--- src/rtl/fifo_flags_if.sv ---
// fifo_flags_if: bundles the request strobes, pointer read-back and status outputs of the FIFO
// occupancy/flag controller.
//   master : requester side; drives push/pop/clear_errors and the pointer read-back,
//            observes increments, count, flags and sticky errors.
//   slave  : the fifo_flags controller.
// Parameter A is the FIFO address width; pointers and count are A+1 bits.
interface fifo_flags_if #(
  parameter int unsigned A = 4
);
  logic         push;
  logic         pop;
  logic         clear_errors;
  logic [A:0]   wr_pointer;
  logic [A:0]   rd_pointer;
  logic         wr_increment;
  logic         rd_increment;
  logic [A:0]   count;
  logic         full;
  logic         empty;
  logic         almost_full;
  logic         almost_empty;
  logic         overflow;
  logic         underflow;
  logic         mismatch;

  modport master (
    output push, pop, clear_errors, wr_pointer, rd_pointer,
    input  wr_increment, rd_increment, count, full, empty, almost_full, almost_empty,
           overflow, underflow, mismatch
  );

  modport slave (
    input  push, pop, clear_errors, wr_pointer, rd_pointer,
    output wr_increment, rd_increment, count, full, empty, almost_full, almost_empty,
           overflow, underflow, mismatch
  );
endinterface

--- src/rtl/fifo_flags.sv ---
// fifo_flags: occupancy and flag controller for a synchronous FIFO of depth 2^A.
// Qualifies push/pop into pointer-counter increments, keeps a registered occupancy count with
// full/empty/almost flags, and latches sticky overflow/underflow errors.
// Optional macro FIFO_FLAGS_CHECK_EN: compares (wr_pointer - rd_pointer) mod 2^(A+1) against
// count every cycle and latches a sticky mismatch; when undefined, mismatch is tied to 0.
// Ports:
//   clk   : clock, rising edge
//   rstn  : asynchronous active-low reset
//   bus   : fifo_flags_if slave (push, pop, clear_errors, wr/rd_pointer in;
//           wr/rd_increment, count, flags, overflow, underflow, mismatch out)
module fifo_flags #(
  parameter int unsigned A        = 4,
  parameter int unsigned AF_LEVEL = 12,
  parameter int unsigned AE_LEVEL = 2
) (
  input  logic          clk,
  input  logic          rstn,
  fifo_flags_if.slave   bus
);

  localparam logic [A:0] DepthW = (A+1)'(1 << A);
  localparam logic [A:0] AfW    = (A+1)'(AF_LEVEL);
  localparam logic [A:0] AeW    = (A+1)'(AE_LEVEL);

  logic [A:0] count_q, count_d;
  logic       full_q, empty_q, afull_q, aempty_q;
  logic       overflow_q, overflow_d;
  logic       underflow_q, underflow_d;
  logic       wr_inc, rd_inc;

  // Gated only by registered flags, so the two increments never depend on each other.
  assign wr_inc = bus.push & ~full_q;
  assign rd_inc = bus.pop & ~empty_q;

  always_comb begin
    count_d     = count_q + {{A{1'b0}}, wr_inc} - {{A{1'b0}}, rd_inc};
    // A set condition in the same cycle takes priority over clear_errors.
    overflow_d  = (bus.push & full_q) | (overflow_q & ~bus.clear_errors);
    underflow_d = (bus.pop & empty_q) | (underflow_q & ~bus.clear_errors);
  end

  always_ff @(posedge clk or negedge rstn) begin
    if (!rstn) begin
      count_q     <= '0;
      full_q      <= 1'b0;
      empty_q     <= 1'b1;
      afull_q     <= 1'b0;
      aempty_q    <= 1'b1;
      overflow_q  <= 1'b0;
      underflow_q <= 1'b0;
    end else begin
      count_q     <= count_d;
      full_q      <= (count_d == DepthW);
      empty_q     <= (count_d == '0);
      afull_q     <= (count_d >= AfW);
      aempty_q    <= (count_d <= AeW);
      overflow_q  <= overflow_d;
      underflow_q <= underflow_d;
    end
  end

`ifdef FIFO_FLAGS_CHECK_EN
  logic [A:0] ptr_diff;
  logic       mismatch_q, mismatch_d;

  // Natural A+1-bit wrap gives the modulo 2^(A+1) difference.
  assign ptr_diff   = bus.wr_pointer - bus.rd_pointer;
  assign mismatch_d = (ptr_diff != count_q) | (mismatch_q & ~bus.clear_errors);

  always_ff @(posedge clk or negedge rstn) begin
    if (!rstn) begin
      mismatch_q <= 1'b0;
    end else begin
      mismatch_q <= mismatch_d;
    end
  end

  assign bus.mismatch = mismatch_q;
`else
  logic unused_ptrs;
  assign unused_ptrs  = ^{bus.wr_pointer, bus.rd_pointer};
  assign bus.mismatch = 1'b0;
`endif

  assign bus.wr_increment = wr_inc;
  assign bus.rd_increment = rd_inc;
  assign bus.count        = count_q;
  assign bus.full         = full_q;
  assign bus.empty        = empty_q;
  assign bus.almost_full  = afull_q;
  assign bus.almost_empty = aempty_q;
  assign bus.overflow     = overflow_q;
  assign bus.underflow    = underflow_q;

endmodule

--- src/flat_wrapper.sv ---
// flat-port wrapper written by rule: the top's interface ports become plain ports
module fifo_flags_flat 
#(
  parameter int unsigned A        = 4,
  parameter int unsigned AF_LEVEL = 12,
  parameter int unsigned AE_LEVEL = 2
)
  (clk, rstn, bus_push, bus_pop, bus_clear_errors, bus_wr_pointer, bus_rd_pointer, bus_wr_increment, bus_rd_increment, bus_count, bus_full, bus_empty, bus_almost_full, bus_almost_empty, bus_overflow, bus_underflow, bus_mismatch);
  fifo_flags_if #(.A(A)) bus_i ();
  input  logic clk;
  input  logic rstn;
  input wire logic [$bits(bus_i.push)-1:0] bus_push;
  input wire logic [$bits(bus_i.pop)-1:0] bus_pop;
  input wire logic [$bits(bus_i.clear_errors)-1:0] bus_clear_errors;
  input wire logic [$bits(bus_i.wr_pointer)-1:0] bus_wr_pointer;
  input wire logic [$bits(bus_i.rd_pointer)-1:0] bus_rd_pointer;
  output wire logic [$bits(bus_i.wr_increment)-1:0] bus_wr_increment;
  output wire logic [$bits(bus_i.rd_increment)-1:0] bus_rd_increment;
  output wire logic [$bits(bus_i.count)-1:0] bus_count;
  output wire logic [$bits(bus_i.full)-1:0] bus_full;
  output wire logic [$bits(bus_i.empty)-1:0] bus_empty;
  output wire logic [$bits(bus_i.almost_full)-1:0] bus_almost_full;
  output wire logic [$bits(bus_i.almost_empty)-1:0] bus_almost_empty;
  output wire logic [$bits(bus_i.overflow)-1:0] bus_overflow;
  output wire logic [$bits(bus_i.underflow)-1:0] bus_underflow;
  output wire logic [$bits(bus_i.mismatch)-1:0] bus_mismatch;
  assign bus_i.push = bus_push;
  assign bus_i.pop = bus_pop;
  assign bus_i.clear_errors = bus_clear_errors;
  assign bus_i.wr_pointer = bus_wr_pointer;
  assign bus_i.rd_pointer = bus_rd_pointer;
  assign bus_wr_increment = bus_i.wr_increment;
  assign bus_rd_increment = bus_i.rd_increment;
  assign bus_count = bus_i.count;
  assign bus_full = bus_i.full;
  assign bus_empty = bus_i.empty;
  assign bus_almost_full = bus_i.almost_full;
  assign bus_almost_empty = bus_i.almost_empty;
  assign bus_overflow = bus_i.overflow;
  assign bus_underflow = bus_i.underflow;
  assign bus_mismatch = bus_i.mismatch;
  fifo_flags #(.A(A), .AF_LEVEL(AF_LEVEL), .AE_LEVEL(AE_LEVEL)) u_core (.clk(clk), .rstn(rstn), .bus(bus_i));
endmodule
--- config.mk ---
export PLATFORM = ihp-sg13g2
export DESIGN_NAME = fifo_flags_flat
export DESIGN_NICKNAME = d
export VERILOG_FILES = /design/src/rtl/fifo_flags_if.sv /design/src/rtl/fifo_flags.sv /design/src/flat_wrapper.sv
export SDC_FILE = /design/constraint.sdc
export NUM_CORES = 1
export LEC_CHECK = 0
export ABC_AREA = 0
export BUFFER_PORTS_ARGS = -buffer_cell sg13g2_buf_2
export CORE_AREA = 18 18 81 84
export CTS_CLUSTER_SIZE = 6
export DETAILED_ROUTE_END_ITERATION = 16
export DIE_AREA = 0 0 99 102
export GPL_ROUTABILITY_DRIVEN = 0
export GPL_TIMING_DRIVEN = 0
export PLACE_DENSITY = 0.53
export SYNTH_ARGS = -nofsm -noshare
export SYNTH_HDL_FRONTEND = slang
export SYNTH_SLANG_ARGS = --single-unit
--- constraint.sdc ---
create_clock -name clk -period 2.65 [get_ports clk]
set_clock_uncertainty 0.05 [all_clocks]
set_input_delay 0.1325 -clock clk [delete_from_list [all_inputs] [get_ports clk]]
set_output_delay 0.1325 -clock clk [all_outputs]
set_load 0.005 [all_outputs]
==> impl_results.md, run 1 <==
* Status: finished, final reports clean
* Clock sink count at 11
* Comb power frac at 48.7%
* WP data required at 2.66 ns
* Core area at 4010 µm²
* Final ANT Viol Nets at 0
* Fraction of layout instances using a drive strength above 1 at 26.5%
* Overall power consumption at 0.000747 W
* Finished Cell Area at 1550 µm²
* Mapped Nets at 101
* Total Wirelength at 2.48 mm
* WS Path Type: reg -> reg
* Syn. warnings at 1
* Worst-path cell chain: buf_4, buf_1, nand2_1, nor4_1, a22oi_1, a21o_1
* Clk pwr share at 7.5%
* Die area at 10100 µm²
* Worst Tran Pin Value at 0.226 ns
* TritonCTS clock tree: built
* Switching Share at 31.6%
* Area Growth Syn to Fin at 17.5%
* DRC errors left at 0
* GRT Overall Usage at 3.58%
* Final setup fails at 0
* Fin worst setup slack at 1.42 ns
* Antenna cells at 0
* Critical Path Slowest Stage Cell: nor4_1
* Net count, final at 129
* Commonest non-fill, non-tap cell in the layout: buf_2
* Commonest cells after routing, fill and taps aside: 21 x buf_2, 11 x dfrbpq_1, 8 x buf_1, 8 x inv_1
* Largest net degree at the start of global routing at 9
* Clock latency on the worst-skew pair at 0.16 ns
* Placed cell areas at 1520 µm²
* Fmax achieved at 0.810 GHz
* P_int at 0.000511 W
* CP delay by family, top: simple AND/OR/NAND/NOR gates
* FILL cells at 275
* Die W at 99 µm
* Tap Cells at 0
* Cts repair resizes at 0
* Max clock buf depth at 2
* Pre-CTS setup slack at 1.43 ns
* XOR/XNOR Fraction of Synth Area at 6.61%
* Vias in the first global route at 642
* CP bufs+invs at 2
* Setup_tns at 0 ns
* Seq/Total Area, Yosys at 40.9%
* Overflow after GRT at 0
* Yosys reg bits at 11
* Wire per inst at 21.9 µm
* Worst setup EP type: flip-flop
* Fin crit share at 46.6%
* Critical path startpoint category: flip-flop
* CP arrival at 1.24 ns
* Psw at 0.000236 W
* RSZ-0062 raised after global routing: no
* Netlist cell types at 26
* Dpl cells at 109
* Seq pwr share at 43.7%
* Synth Instances at 86
* Max-fanout violation count at 0
* I/O pins at 29
* Hold buffers post-CTS at 0
* Compound-Gate Fraction of Synth Area at 12.7%
* Worst-path clk slew at 0.06 ns
* Post-DR vias/cell at 5.66
* Shortest period the worst path allows at 1.23 ns
* TritonRoute pass-1 iters at 4
* H-tree Lvls at 1
* CTS buffer count at 3
* Cell Pwr Density at 483 nW/µm²
* Static Leak at 158 nW
* Post-CTS Setup Bufs at 0
* Drt first-iter violations at 49
* Simple-Gate Fraction of Synth Area at 22.5%
* Post-Syn Area at 1320 µm²
* Syn Area/Cell at 15.3 µm²
* Largest family of logic cells by synthesized area: simple AND/OR/NAND/NOR gates
* Worst hold-check path type: in -> async
* Row count at 17
* Initial Util at 32.9%
* Initial antenna violation count at 0
* Fin cells at 113
* Die Ht at 102 µm
* Root buffer cell: buf_2
* Rel. slew slack at 91.0%
* Maximum VDD drop at 1560 µV
* Routed via count at 640
* Max Cap Viol at 0
* Fin. max-slew vios at 0
* First-pass GRT wire length at 3.97 mm
* Detailed Place HPWL at 2.02 mm
* Final hold viol count at 0
* IO buf count at 17
* CP max stage delay at 0.23 ns
* Post-synthesis mux area share at 5.51%
* Max Fanout on Critical Path at 8
==> worst paths after layout <==
check	from	end	slack, ns	cells past startpoint
max	u_core.bus.count[2]	u_core.bus.empty	1.42	6
min	rstn	u_core.bus.full	0.12	1
max reg2reg	u_core.bus.count[2]	u_core.bus.empty	1.42	6
min reg2reg	u_core.bus.overflow	u_core.bus.overflow	0.27	2
max in group asynchronous	rstn	u_core.bus.count[3]	2.13	2
min in group clk	bus_push	u_core.bus.overflow	0.14	3
==> area by class of cell <==
type,instances,area (µm²),area share (%)
Multi-Input combinational cell,58,622,40.2
Clock buffer,3,27.2,1.76
Buffer,6,85.3,5.51
Timing Repair Buffer,23,198,12.8
Tie cell,1,7.26,0.469
Clock inverter,1,5.44,0.352
Sequential cell,11,539,34.8
Inverter,10,63.5,4.10
==> metrics by stage <==
stage,hold WS (ns),utilization [%]
after floorplan,0.180,-
after global placement,0.248,36.7
after detailed placement,0.262,37.8
after CTS,0.126,38.6
after global routing,0.113,38.6
final,0.123,38.6
==> flip-flops by register name, indices dropped and copies added, names as in the netlist <==
register and count:
u_core.bus.empty 1, u_core.bus.underflow 1, u_core.bus.count 5, u_core.bus.overflow 1, u_core.bus.almost_full 1, u_core.bus.full 1
u_core.bus.almost_empty 1
==> kinds of logic (layout without fill, tap and decap cells) <==
| logic type | count (synthesis) | count (layout) |
|---|---|---|
| AO/OA/AOI/OAI | 17 | 17 |
| XOR/XNOR | 6 | 6 |
| buffers and inverters | 16 | 43 |
| flip-flops | 11 | 11 |
| multiplexers | 4 | 4 |
| other | 1 | 1 |
| AND/OR/NAND/NOR | 31 | 31 |
==> power by group through the flow <==
stage / clock (W) / combinational (W) / sequential, W
finish: 0.0000564 / 0.000364 / 0.000327
global route: 0.0000669 / 0.000407 / 0.000329
CTS: 0.0000599 / 0.000369 / 0.000327
detailed placement: 0 / 0.000366 / 0.000331
global placement: 0 / 0.000349 / 0.000330
floorplan: 0 / 0.000248 / 0.000333
==> Yosys cell counts <==
| cell type | n | area share [%] |
|---|---|---|
| mux2_1 | 4 | 5.5 |
| nand2_1 | 3 | 1.7 |
| buf_8 | 2 | 3.6 |
| xnor2_1 | 5 | 5.5 |
| inv_4 | 1 | 0.83 |
| tielo | 1 | 0.55 |
| buf_2 | 1 | 0.69 |
| buf_4 | 1 | 1.1 |
| nand3_1 | 4 | 2.8 |
| and2_1 | 2 | 1.4 |
| dfrbpq_1 | 11 | 41 |
| nand4_1 | 2 | 1.7 |
| nor4_1 | 5 | 4.1 |
| buf_1 | 2 | 1.1 |
| o21ai_1 | 5 | 3.4 |
| nor2_1 | 7 | 3.9 |
| nand2b_2 | 1 | 1.1 |
| inv_1 | 7 | 2.9 |
| nor2b_1 | 5 | 3.4 |
| xor2_1 | 1 | 1.1 |
| inv_2 | 2 | 1.1 |
| a22oi_1 | 3 | 2.5 |
| nor4_2 | 1 | 1.7 |
| a21o_1 | 2 | 1.9 |
| a21oi_1 | 7 | 4.8 |
| nand2_2 | 1 | 0.83 |
==> layer usage <==
layer   vias to the layer above  GRT usage, %  share of wire, %  wire (µm)
Metal2                      278          9.73                55       1370
Metal5                        -             0                 0          0
Metal4                        0             0               1.4         35
Metal1                      351             -                 -          -
Metal3                       11          5.05                43       1070
(Power assumes the default switching activity.)
==> run 2, diff against run 1 <==
Settings changed: PLACE_DENSITY 0.53 to 0.55.
Clock period 2.65 ns to 1.1 ns, I/O delays scaled along.
==> run 2 against run 1 <==
Effect of this change: fmax increased by 17%; critical endpoint unchanged; non-clock buffer count increased by 12; final cell count increased by 11%; die area unchanged; register-to-register slack got worse by 1.4 ns; utilization increased by 5.4 points; setup slack got worse by 1.4 ns; critical path type unchanged; combinational power increased to 3.0 times the previous value.
==> impl_results.md, run 2 (synthesized netlist as in run 1, its figures left out) <==
* Rel. slew slack at 90.7%
* Metal2 WL at 1.59 mm
* Initial antenna violation count at 0
* Maximum VDD drop at 4890 µV
* Max FFs per register at 5
* Metal3 wire length at 989 µm
* Vias in the first global route at 659
* Seq pwr share at 39.1%
* Area Growth Syn to Fin at 34.0%
* Largest net degree at the start of global routing at 9
* GRT Overall Usage at 3.53%
* TritonCTS clock tree: built
* Hold buffers post-CTS at 0
* H-tree Lvls at 1
* IO buf count at 17
* Critical path startpoint category: flip-flop
* WS Path Type: reg -> reg
* Sequential Area at 544 µm²
* Worst setup EP type: flip-flop
* Max Cap Viol at 0
* Final hold viol count at 0
* R2R cell count at 7
* Die W at 99 µm
* Psw at 0.000637 W
* Post-DR vias/cell at 5.46
* Clock sink count at 11
* Area of the multi-input gates at 650 µm²
* CTS buffer count at 3
* Die area at 10100 µm²
* Status: finished, final reports clean
* Cell Pwr Density at 1150 nW/µm²
* Die Ht at 102 µm
* Tap Cells at 0
* Comb power frac at 54.2%
* CP arrival at 1.06 ns
* Static Leak at 150 nW
* Drt first-iter violations at 68
* Antenna cells at 0
* Net count, final at 141
* Reg2Reg Launch Point: u_core.bus.count[2]
* Wire per inst at 21.3 µm
* Fin crit share at 95.6%
* Worst-path clk slew at 0.06 ns
* WP data required at 1.11 ns
* Commonest non-fill, non-tap cell in the layout: buf_2
* Root buffer cell: buf_2
* Final setup fails at 0
* Setup_tns at 0 ns
* Total Wirelength at 2.66 mm
* Worst Tran Pin Value at 0.234 ns
* Clock latency on the worst-skew pair at 0.16 ns
* I/O pins at 29
* TritonRoute pass-1 iters at 4
* Detail Route Metal4 WL at 76 µm
* Clk pwr share at 6.7%
* Row count at 17
* First-pass GRT wire length at 3.92 mm
* RR Endpoint: u_core.bus.empty
* Max clock buf depth at 2
* Overflow after GRT at 0
* Core area at 4010 µm²
* Max-fanout violation count at 0
* FILL cells at 257
* Fraction of layout instances using a drive strength above 1 at 36.0%
* Shortest period the worst path allows at 1.05 ns
* Switching Share at 31.3%
* Detailed Place HPWL at 1.96 mm
* RSZ-0062 raised after global routing: yes
* Reg2Reg Setup Slack at 0.05 ns
* Overall power consumption at 0.00204 W
* Routed via count at 683
* Final ANT Viol Nets at 0
* Initial Util at 32.9%
* Commonest cells after routing, fill and taps aside: 22 x buf_2, 13 x buf_1, 8 x dfrbpq_1
* P_int at 0.00140 W
* Fmax achieved at 0.951 GHz
* Worst hold-check path type: in -> async
* Max Fanout on Critical Path at 8
* DRC errors left at 0
* Fin. max-slew vios at 0
==> run 2: changes by cell type in the layout (fill, tap and decap cells not counted), sizes merged <==
| cell | previous run | this run |
|---|---|---|
| buf | 32 | 44 |
==> run 2: critical path: stages, from the launching register on <==
cell and delay, ns:
dfrbpq_1 0.19, buf_4 0.09, buf_4 0.11, inv_1 0.05
nor4_1 0.11, nand3_1 0.13, and2_1 0.11, a21o_1 0.11
==> run 2: layout make-up <==
cell class	instances	area share, %
timing repair buffer	35	20.8
clock inverter	1	0.308
multi-input combinational	58	36.8
inverter	10	4.52
tie	1	0.411
clock buffer	3	1.54
buffer	6	4.83
sequential	11	30.8
==> run 2: stage by stage <==
stage / cell area (µm²) / hold WS, ns / std cells / setup slack [ns] / util (%)
after floorplan: 1320 / 0.102 / 86 / 0.155 / -
after global placement: 1470 / 0.215 / 103 / 0.0286 / 36.7
after detailed placement: 1520 / 0.219 / 109 / -0.135 / 37.8
after CTS: 1610 / 0.0395 / 115 / 0.00357 / 40.1
after global routing: 1770 / 0.0315 / 125 / -0.0570 / 44.0
final: 1770 / 0.0402 / 125 / 0.0482 / 44.0
==> run 2: worst max-delay path by stage <==
stage / startpoint / endpoint / slack (ns)
CTS: u_core.bus.count[1] / u_core.bus.count[4] / 0.004
finish: u_core.bus.count[2] / u_core.bus.empty / 0.05
global placement: u_core.bus.count[3] / u_core.bus.empty / 0.03
detailed placement: u_core.bus.count[1] / u_core.bus.count[4] / -0.14
floorplan: u_core.bus.count[3] / u_core.bus.empty / 0.15
global route: u_core.bus.count[0] / u_core.bus.full / -0.06
==> run 2: metal layers <==
layer | up-vias | track usage (%) | part of all wire (%)
Metal2 | 295 | 9.97 | 60
Metal5 | - | 0 | 0
Metal4 | 0 | 0 | 2.9
Metal3 | 13 | 4.68 | 37
Metal1 | 375 | - | -
==> run 2: power groups by stage <==
stage               clock (W)  combinational (W)  sequential [W]
floorplan                   0           0.000597        0.000802
detailed placement          0           0.000874        0.000800
CTS                  0.000143           0.000938        0.000797
global route         0.000157            0.00120        0.000806
finish               0.000136            0.00110        0.000797
global placement            0           0.000839        0.000794
==> run 2: timing repair <==
action                                 4_1_cts  5_1_grt
setup endpoints to repair                    7        6
setup buffers                                2       10
endpoints found under the hold margin        0        0
resized for setup                           11       13
pin swaps                                    2        9
==> run 3, diff against run 2 <==
Settings changed: PLACE_DENSITY 0.55 to 0.53.
Clock period 1.1 ns to 1.3 ns, I/O delays scaled along.
==> run 3 against run 2 <==
Effect of this change: utilization shrank 5.0 points; clock power down 15%; final cell count decreased by 9.6%; count of clock-buffer cells in the layout stayed put; sequential share of layout area up 3.6 points; largest power group unchanged; via count fell by 5.1%; power decreased by 24%.
==> impl_results.md, run 3 (synthesized netlist as in run 1, its figures left out) <==
* Status: finished, final reports clean
* TritonRoute pass-1 iters at 4
* Seq pwr share at 43.1%
* Shortest period the worst path allows at 1.20 ns
* CP arrival at 1.21 ns
* Hold buffers post-CTS at 0
* WP data required at 1.31 ns
* I/O pins at 29
* Area of the multi-input gates at 633 µm²
* Max Fanout on Critical Path at 8
* Initial antenna violation count at 0
* Worst hold-check path type: in -> async
* Crit path from: u_core.bus.count[2]
* Fraction of layout instances using a drive strength above 1 at 28.3%
* Post-CTS Setup Bufs at 0
* Cell Pwr Density at 987 nW/µm²
* DRC errors left at 0
* Total Wirelength at 2.54 mm
* CTS buffer count at 3
* Fin. max-slew vios at 0
* Root buffer cell: buf_2
* Comb power frac at 49.4%
* Sequential Area at 539 µm²
* Net count, final at 129
* Row count at 17
* Routed via count at 648
* Largest net degree at the start of global routing at 9
* Drt first-iter violations at 58
* Antenna cells at 0
* Detailed Place HPWL at 2.02 mm
* Psw at 0.000496 W
* Switching Share at 32.1%
* Dpl cells at 109
* Placed cell areas at 1520 µm²
* Worst setup EP type: flip-flop
* Maximum VDD drop at 3600 µV
* RR Endpoint: u_core.bus.empty
* Tap Cells at 0
* Final ANT Viol Nets at 0
* Area Growth Syn to Fin at 18.7%
* Commonest cells after routing, fill and taps aside: 22 x buf_2, 11 x dfrbpq_1, 8 x inv_1
* Reg2Reg Launch Point: u_core.bus.count[2]
* Final hold slack at 0.0568 ns
* TritonCTS clock tree: built
* Fin crit share at 92.5%
* Final hold viol count at 0
* Clk pwr share at 7.4%
* Wire per inst at 22.5 µm
* First-pass GRT wire length at 3.97 mm
* Critical path startpoint category: flip-flop
* Core area at 4010 µm²
* Reg2Reg Setup Slack at 0.1 ns
* Clock latency on the worst-skew pair at 0.16 ns
* Commonest non-fill, non-tap cell in the layout: buf_2
* Fin cells at 113
* Max-fanout violation count at 0
* Vias in the first global route at 642
* GRT Overall Usage at 3.58%
* Die area at 10100 µm²
* FILL cells at 276
* Die W at 99 µm
* Final setup fails at 0
* WS Path Type: reg -> reg
* Max FFs per register at 5
* H-tree Lvls at 1
* Max Cap Viol at 0
* Clock sink count at 11
* P_int at 0.00105 W
* Overflow after GRT at 0
* R2R cell count at 6
* Post-DR vias/cell at 5.73
* IO buf count at 17
* Max clock buf depth at 2
* Static Leak at 157 nW
* Die Ht at 102 µm
* Worst Tran Pin Value at 0.227 ns
* Fmax achieved at 0.832 GHz
* Rel. slew slack at 91.0%
* Worst-path clk slew at 0.06 ns
* Finished Cell Area at 1560 µm²
* Initial Util at 32.9%
run 3: cell types whose count changed in the layout (fill, tap and decap cells not counted), sizes merged:
cell,change
buf,-12
run 3: power by group through the flow:
stage	Combinational, W	Clock, W	Sequential (W)
after floorplan	0.000505	0	0.000679
after global placement	0.000712	0	0.000673
after detailed placement	0.000746	0	0.000675
after CTS	0.000751	0.000122	0.000667
after global routing	0.000845	0.000136	0.000671
final	0.000763	0.000115	0.000666
run 3: worst max-delay path, cell delays in order (launching register included):
cell and delay, ns:
dfrbpq_1 0.19, buf_4 0.09, buf_1 0.17, nand2_1 0.16, nor4_2 0.18, a22oi_1 0.13
a21o_1 0.13
run 3: per-stage QoR:
stage	setup WS (ns)	total power [W]	TNS, ns	util (%)
2_1_floorplan	0.355	0.00118	0	-
3_3_place_gp	0.223	0.00138	0	36.7
6_report	0.0978	0.00154	0	39.0
5_1_grt	-0.00166	0.00165	-0.00166	39.0
4_1_cts	0.0543	0.00154	0	38.6
3_5_place_dp	0.0784	0.00142	0	37.8
run 3: layout make-up:
| type | instances | area share [%] |
|---|---|---|
| multi-input combinational | 58 | 40.5 |
| tie | 1 | 0.464 |
| timing repair buffer | 23 | 12.8 |
| sequential | 11 | 34.5 |
| clock buffer | 3 | 1.74 |
| buffer | 6 | 5.45 |
| clock inverter | 1 | 0.348 |
| inverter | 10 | 4.29 |
run 3: what timing repair did:
item	in CTS	in global routing
hold endpoints to repair	0	0
resized for setup	0	3
endpoints found under the setup margin	0	5
run 3: routing by layer:
metal   track usage (%)  routed length [µm]  vias to the layer above
Metal1                -                   -                      351
Metal2             9.73                1460                      291
Metal3             5.05                1060                        6
Metal4                0                  24                        0
Metal5                0                   0                        -
run 3: worst max path at each step:
| stage | endpoint | slack, ns | depth (start not counted) |
|---|---|---|---|
| 3_3_place_gp | u_core.bus.empty | 0.22 | 5 |
| 2_1_floorplan | u_core.bus.empty | 0.35 | 5 |
| 5_1_grt | u_core.bus.count[4] | -0.002 | 7 |
| 6_report | u_core.bus.empty | 0.1 | 6 |
| 4_1_cts | u_core.bus.count[4] | 0.05 | 7 |
| 3_5_place_dp | u_core.bus.count[4] | 0.08 | 7 |
